<file path="src/rtl/jtpopeye_objline.sv">
// -----------------------------------------------------------------------------
// jtpopeye_objline
// Double-buffered object line store. One bank is filled with object entries
// during a line while the other bank, filled during the previous line, is
// read out in order. A line_start strobe swaps the banks.
//
// Parameters
//   AW : address width, each bank holds 2^AW entries
//   DW : entry data width
//
// Ports
//   clk        : clock
//   rst_n      : asynchronous active-low reset (storage is not cleared)
//   cen        : clock enable, gates every state update
//   line_start : swap banks / start a new line (sampled with cen)
//   wr_en      : write wr_data into the write bank
//   wr_data    : entry to store
//   wr_full    : write bank holds 2^AW entries
//   rd_en      : fetch the next entry of the read bank
//   rd_data    : entry read (held between reads)
//   rd_valid   : rd_data carries a new entry for this cen cycle
//   rd_last    : rd_data is the final entry of the line
//   rd_count   : number of entries in the current read bank
//   ovf        : sticky flag, a write was dropped during this line
//   bank       : current write bank (read bank is ~bank)
//
// Configuration
//   JTPOPEYE_OBJLINE_CLR_EN : when defined, each entry read is zeroed in the
//   read bank on the cen cycle after it is presented.
// -----------------------------------------------------------------------------
module jtpopeye_objline #(
   parameter int AW = 6,
   parameter int DW = 18
) (
   input  logic          clk,
   input  logic          rst_n,
   input  logic          cen,
   input  logic          line_start,
   input  logic          wr_en,
   input  logic [DW-1:0] wr_data,
   output logic          wr_full,
   input  logic          rd_en,
   output logic [DW-1:0] rd_data,
   output logic          rd_valid,
   output logic          rd_last,
   output logic [AW:0]   rd_count,
   output logic          ovf,
   output logic          bank
);

   localparam int          DEPTH = 1 << AW;
   localparam logic [AW:0] ONE   = {{AW{1'b0}}, 1'b1};

   // Both banks share one array; the bank bit is the address MSB.
   logic [DW-1:0] mem_q [0:2*DEPTH-1];

   logic          bank_q,     bank_d;
   logic [AW:0]   wptr_q,     wptr_d;
   logic [AW:0]   rptr_q,     rptr_d;
   logic [AW:0]   rd_count_q, rd_count_d;
   logic          ovf_q,      ovf_d;
   logic          rd_valid_q, rd_valid_d;
   logic          rd_last_q,  rd_last_d;
   logic [DW-1:0] rd_data_q;

   logic          wr_do;
   logic [AW:0]   wr_addr;
   logic          rd_do;
   logic [AW:0]   rd_addr;

   always_comb begin
      bank_d     = bank_q;
      wptr_d     = wptr_q;
      rptr_d     = rptr_q;
      rd_count_d = rd_count_q;
      ovf_d      = ovf_q;
      rd_valid_d = rd_valid_q;
      rd_last_d  = rd_last_q;
      wr_do      = 1'b0;
      wr_addr    = {bank_q, wptr_q[AW-1:0]};
      rd_do      = 1'b0;
      rd_addr    = {~bank_q, rptr_q[AW-1:0]};
      // rst_n is included so that the unreset storage array is never
      // written while the control state is held in reset.
      if (cen && rst_n) begin
         rd_valid_d = 1'b0;
         rd_last_d  = 1'b0;
         if (line_start) begin
            bank_d     = ~bank_q;
            rd_count_d = wptr_q;
            rptr_d     = '0;
            ovf_d      = 1'b0;
            // A coincident write belongs to the new line: entry 0 of the
            // bank that becomes the write bank on this edge.
            if (wr_en) begin
               wr_do   = 1'b1;
               wr_addr = {~bank_q, {AW{1'b0}}};
               wptr_d  = ONE;
            end else begin
               wptr_d  = '0;
            end
         end else begin
            if (wr_en) begin
               if (!wptr_q[AW]) begin
                  wr_do  = 1'b1;
                  wptr_d = wptr_q + ONE;
               end else begin
                  ovf_d  = 1'b1;
               end
            end
            // rptr stops at rd_count; extra requests only drop rd_valid.
            if (rd_en && (rptr_q < rd_count_q)) begin
               rd_do      = 1'b1;
               rd_valid_d = 1'b1;
               rd_last_d  = (rptr_q == (rd_count_q - ONE));
               rptr_d     = rptr_q + ONE;
            end
         end
      end
   end

   always_ff @(posedge clk or negedge rst_n) begin
      if (!rst_n) begin
         bank_q     <= 1'b0;
         wptr_q     <= '0;
         rptr_q     <= '0;
         rd_count_q <= '0;
         ovf_q      <= 1'b0;
         rd_valid_q <= 1'b0;
         rd_last_q  <= 1'b0;
      end else begin
         bank_q     <= bank_d;
         wptr_q     <= wptr_d;
         rptr_q     <= rptr_d;
         rd_count_q <= rd_count_d;
         ovf_q      <= ovf_d;
         rd_valid_q <= rd_valid_d;
         rd_last_q  <= rd_last_d;
      end
   end

   // Registered read port; the value is held until the next accepted read.
   always_ff @(posedge clk or negedge rst_n) begin
      if (!rst_n) begin
         rd_data_q <= '0;
      end else if (rd_do) begin
         rd_data_q <= mem_q[rd_addr];
      end
   end

`ifdef JTPOPEYE_OBJLINE_CLR_EN
   // The entry just presented is cleared on the following cen cycle.
   logic        clr_pend_q;
   logic [AW:0] clr_addr_q;
   logic        clr_do;

   always_ff @(posedge clk or negedge rst_n) begin
      if (!rst_n) begin
         clr_pend_q <= 1'b0;
         clr_addr_q <= '0;
      end else if (cen) begin
         clr_pend_q <= rd_do;
         if (rd_do) begin
            clr_addr_q <= rd_addr;
         end
      end
   end

   assign clr_do = cen && rst_n && clr_pend_q;

   // Clear first, write second: if a new-line write hits the entry being
   // cleared (entry 0 right after a swap), the fresh data must survive.
   always_ff @(posedge clk) begin
      if (clr_do) begin
         mem_q[clr_addr_q] <= '0;
      end
      if (wr_do) begin
         mem_q[wr_addr] <= wr_data;
      end
   end
`else
   always_ff @(posedge clk) begin
      if (wr_do) begin
         mem_q[wr_addr] <= wr_data;
      end
   end
`endif

   assign wr_full  = wptr_q[AW];
   assign rd_data  = rd_data_q;
   assign rd_valid = rd_valid_q;
   assign rd_last  = rd_last_q;
   assign rd_count = rd_count_q;
   assign ovf      = ovf_q;
   assign bank     = bank_q;

endmodule

</file>
<file path="config.mk">
export PLATFORM = ihp-sg13g2
export DESIGN_NAME = jtpopeye_objline
export DESIGN_NICKNAME = d
export VERILOG_FILES = /design/src/rtl/jtpopeye_objline.sv
export SDC_FILE = /design/constraint.sdc
export NUM_CORES = 2
export LEC_CHECK = 0
export ABC_AREA = 0
export BUFFER_PORTS_ARGS = -buffer_cell sg13g2_buf_2
export CAP_MARGIN = 20
export CORE_MARGIN = 20
export CORE_UTILIZATION = 67
export CTS_CLUSTER_SIZE = 5
export DETAILED_ROUTE_END_ITERATION = 7
export GPL_ROUTABILITY_DRIVEN = 0
export GPL_TIMING_DRIVEN = 0
export HOLD_SLACK_MARGIN = 0.03
export PLACE_DENSITY_LB_ADDON = 0.15
export SYNTH_ARGS = -nofsm -noshare
export SYNTH_HDL_FRONTEND = slang
export SYNTH_SLANG_ARGS = --single-unit
export TNS_END_PERCENT = 5
</file>
<file path="constraint.sdc">
create_clock -name clk -period 3.2 [get_ports clk]
set_input_delay 0.32 -clock clk [delete_from_list [all_inputs] [get_ports clk]]
set_output_delay 0.32 -clock clk [all_outputs]
set_load 0.05 [all_outputs]
</file>
After elaboration in Yosys (flattened, before gate mapping)
Memories as Yosys holds them, arrays and structs flattened. A register that Yosys moved wholly into a read port is not among the register bits.
Cells that the tools add are included.
- bits in registers: 25
- memory bits (writable): 2304
- input bits: 24
- output and inout port bits: 30
- logic and storage cells: 51
- memories kept: 1
- memory list (name ; words ; bits a word ; read ports ; clocked after Yosys merged registers in ; write ports ; line ; RTL):
    mem_q ; 128 ; 18 ; 1 ; 1 ; 1 ; 55 ; logic [DW-1:0] mem_q [0:2*DEPTH-1];
- $add $sub $neg: 3
- $lt $le $gt $ge: 1
- equal/unequal tests: 2
- mux-type cells: 24
- bitwise operators: 1
- reductions and logical operators: 11
- operator list (kind ; number):
    7-bit 2-to-1 mux ; 8
    1-bit 2-to-1 mux ; 16
    7-bit by 1-bit adder with 7-bit output (second input constant) ; 2
    7-bit == test ; 1
    7-bit less-than comparator ; 1
    7-bit by 1-bit subtractor with 7-bit output (second input constant) ; 1
    2-bit AND reduction ; 3
    3-bit AND reduction ; 2
    2-bit nonzero test ; 3
    1-bit logical AND ; 2
    2-bit inequality test (second input constant) ; 1
    1-bit zero test ; 1
    1-bit inverter ; 1

Depth between registers and ports, before layout
- word-level depth: 6
- mapped depth: 13
- mapped depth without buffers: 7

Least setup slack after synthesis
Ideal clock, no wire load.
- kind: input-to-reg
- start point: in line_start
- end point: mem mem_q[48][10]
- library setup time: 122 ps
- arrival time: 1429 ps
- setup slack: 1648 ps
- stages: 12
- buffers on the path: 6
- path through: buf_8 > and3_2 > buf_8 > a21oi_2 > and2_1 > buf_2 > nand3_1 > buf_8 > nor2_2 > buf_8 > buf_8 > mux2_1
- cells in the longest elaborated chain, start to end: 4
- ends and longest elaborated chain (item ; line ; RTL):
    start: declaration ; 38 ; input logic line_start,
    1-bit 2-to-1 mux ; 88 ; if (line_start) begin
    1-bit 2-to-1 mux ; 85 ; if (cen && rst_n) begin
    1-bit 2-to-1 mux ; 183 ; if (wr_do) begin
    1-bit 2-to-1 mux (implied by the code) ; 184 ; mem_q[wr_addr] <= wr_data;
    end: declaration ; 55 ;
Several ways; a longest one is shown, not always the timed one.

Final worst setup path
- start point: in rst_n
- end point: mem mem_q[34][10]
- cells in the longest elaborated chain, start to end: 4
- ends and longest elaborated chain (item ; line ; RTL):
    start: declaration ; 36 ; input logic rst_n,
    1-bit logical AND * ; 85 ;
    1-bit 2-to-1 mux ; 85 ;
    1-bit 2-to-1 mux ; 183 ;
    1-bit 2-to-1 mux (implied by the code) ; 184 ;
Mark *: on every way between the ends. The rest lies on a longest branch, timed or not.

==> key figures <==
Setup path
  – RR Endpoint: rd_data[3]
  – Cells along the critical path: buf_2, buf_1, buf_1, buf_1, and2_2, buf_8, nand2_2, nor4_2, nand2_1, buf_4, buf_8, buf_2, nor2_2, buf_8, buf_1, buf_8, buf_1, mux2_1
  – Critical Path Max Stage Delay: 410 ps
  – Reg2reg path depth: 16
  – CP Max Fanout: 8
  – Arr. time, crit path: 3850 ps
  – Worst path slowest cell: buf_1
  – Critical path class: in -> reg
  – Flop2flop setup slack: -230 ps
  – CP required: 3570 ps
  – Worst R2R Start: rptr_q[2]
  – Critical path's most frequent cell: buf_1
  – Crit start category: input pin
  – Crit end category: register

Floorplan
  – Die X-Extent: 595.8 um
  – I/O Pins: 54
  – Die span in y: 595.8 um
  – Die Area: 354900 um2
  – Core ar.: 306500 um2
  – Tap Cells: 0
  – Initial Utilization: 0.6752
  – Row Count: 146

Timing
  – Fin crit period: 3479 ps
  – Setup violations, final: 469
  – Relative slew slack: 0.6373
  – Unrepaired setup endpoints after global routing: true
  – Fmax: 287.4 MHz
  – Final period utilization: 1.087
  – Max-fanout violation count: 6
  – Fin. max-slew vios: 0
  – Final hold violations: 0
  – Setup WS post-layout: -279.0 ps
  – Clock skew: 18.25 ps
  – Pin slew with the least headroom to its limit: 909.4 ps

Cells and area
  – Nets: 11650
  – P&R area growth vs syn: 26.89%
  – Fraction of layout cells with a size suffix above 1: 0.1428
  – Post-Layout Cell Count: 11690

Yosys
  – Cells after synthesis: 7860
  – Mean Syn Cell Area: 26.33 um2
  – Sequential area share after synthesis: 0.5556
  – Mapped Area: 206900 um2
  – Ys Warns: 1
  – Dominant cells by area after synthesis: dfrbpq_1 (56%), mux2_1 (22%), mux4_1 (7.6%)
  – Unique masters post-synth: 40
  – Synthesized flop and latch total: 2347
  – Area share of the largest cell type after synthesis: 0.5556
  – Cell taking the most area after synthesis: dfrbpq_1

Placement
  – Placed cells: 11010
  – Port-buffer cells: 33
  – HPWL after DPL: 650100 um

CTS
  – Clk buf depth: 4
  – CTS root buffer: buf_16
  – Clock transition at path regs: 20 ps
  – CTS tree: built
  – CTS Sinks: 2347
  – Worst-skew pair later-pin latency: 500 ps
  – CTS buffer count: 615
  – Htree depth: 7

Pwr
  – Power density cells: 414.8 nW/um2
  – Pleak: 5.448 uW
  – Worst vdd ir: 13.58 mV
  – Pwr Total: 108900 uW

Global route
  – Vias in the first global route: 85750
  – Antenna violations before repair: 31
  – Largest net degree at the start of global routing: 17
  – First-pass GRT wire length: 1077000 um
  – GRT Resource Usage Total: 0.2995
  – Remaining Overflow, GRT: 0

Route
  – Vias/cell: 8.352
  – Initial DRT Pass Iterations: 6
  – Remaining antenna violation count: 0
  – Final WL: 855600 um
  – DRC Markers: 0
  – Initial drt markers: 16970
  – Mean routed wirelength per cell: 73.19 um
  – DR vias: 97640

Run
  – Max Cap Violations: 0

Status
  – Status: finished with violations
  – Failing checks: max-fanout violations, negative setup slack

Worst hold path
  – Hold Startpoint: cen
  – Hold Path End: rd_count[0]
  – Worst hold stages: 5
  – Worst hold path class: in -> reg
## cell usage after synthesis
| cell type | count |
|---|---|
| mux4_1 | 412 |
| nand2b_2 | 1 |
| dfrbpq_1 | 2347 |
| and3_2 | 1 |
| buf_2 | 63 |
| and3_1 | 6 |
| a22oi_1 | 104 |
| mux2_1 | 2467 |
| a21o_1 | 48 |
| nand2b_1 | 299 |
| and2_2 | 1 |
| inv_1 | 28 |
| xnor2_1 | 8 |
| nand2_1 | 117 |
| nand2_2 | 3 |
| inv_2 | 2 |
| and4_1 | 4 |
| and2_1 | 20 |
| buf_4 | 159 |
| tiehi | 1 |
| nor2b_1 | 31 |
| or2_1 | 50 |
| or3_1 | 9 |
| nand3b_1 | 6 |
| nor4_1 | 28 |
| nor2_1 | 167 |
| nor4_2 | 4 |
| xor2_1 | 1 |
| a221oi_1 | 103 |
| buf_1 | 309 |
| buf_8 | 308 |
| or4_1 | 11 |
| o21ai_1 | 388 |
| a21oi_1 | 71 |
| nor3_1 | 36 |
| a21oi_2 | 1 |
| nand4_1 | 28 |
| buf_16 | 56 |
| nand3_1 | 92 |
| nor2_2 | 70 |
## cell usage in the layout, fill, tap and decap left out, drive strengths merged, types with 72 or more instances in the layout
cell type,count
nand3,92
tiehi,2304
a22oi,104
dfrbpq,2347
a21oi,72
mux2,2467
buf,2401
mux4,412
o21ai,388
nand2,120
a221oi,103
nand2b,300
nor2,237
## worst max-delay path, delay by kind of cell
| family | cells | cell delay, ps |
|---|---|---|
| multiplexers | 1 | 240 |
| buffers and inverters | 12 | 2580 |
| AND/OR/NAND/NOR | 5 | 690 |
## timing repair
item | 4_1_cts | 5_1_grt
gates resized for setup | 439 | 44
gates cloned | 0 | 0
hold buffers | 2 | 0
endpoints found under the setup margin | 1409 | 314
pin swaps | 25 | 7
endpoints found under the hold margin | 7 | 0
setup buffers | 16 | 0
## how the worst max path moves through the flow
stage | cells after the start | endpoint | start
floorplan | 12 | mem_q[48][10] | line_start
global placement | 11 | rd_data[4] | rptr_q[0]
detailed placement | 17 | rd_data[15] | rptr_q[1]
CTS | 16 | rd_data[11] | rptr_q[2]
global route | 12 | rd_data[8] | rptr_q[0]
finish | 18 | mem_q[34][10] | rst_n
## stage by stage
step	hold WS (ps)	worst slack (ps)	util	cell area (um2)	TNS [ps]
after floorplan	296.7	1648	-	223700	0
after global placement	282.2	29.91	0.7307	224000	0
after detailed placement	277.9	-2671	0.7516	230400	-1516190
after CTS	51.55	-46.98	0.8558	262300	-58.99
after global routing	55.48	-89.46	0.8565	262500	-4650
final	192.4	-279.0	0.8568	262600	-45580
## registers in the layout, summed over array words and instances (netlist names)
signal / count
rd_last: 1
rd_valid: 1
mem_q: 2304
ovf: 1
wptr_q: 7
rd_count: 7
rptr_q: 7
bank: 1
rd_data: 18
## report_power, final
| group | total, uW | switching (uW) | internal (uW) |
|---|---|---|---|
| Clock | 42000 | 12200 | 29800 |
| Sequential | 43800 | 957 | 42800 |
| Combinational | 23100 | 14700 | 8420 |
## area by class of cell
type	instances	area, um2
clock buffers	658	29830
fillers	8192	43890
repair buffers	850	8417
flip-flops and latches	2347	115000
inverters	30	166.9
diodes	19	103.4
plain buffers	895	15480
tie cells	2304	16720
multi-input cells	4587	76910
## layer usage
metal / track usage / wire length, um
Metal5: 0.02193 / 37500
Metal4: 0.1497 / 178800
Metal3: 0.4513 / 336400
Metal2: 0.6003 / 303000
## cell families after synthesis
group / share of synthesized area
other cells: 0.00003507
flops: 0.5556
xor+xnor: 0.0006313
simple gates: 0.04284
buf+inv: 0.07294
compound gates: 0.03581
mux: 0.2922
(Power assumes the default switching activity.)
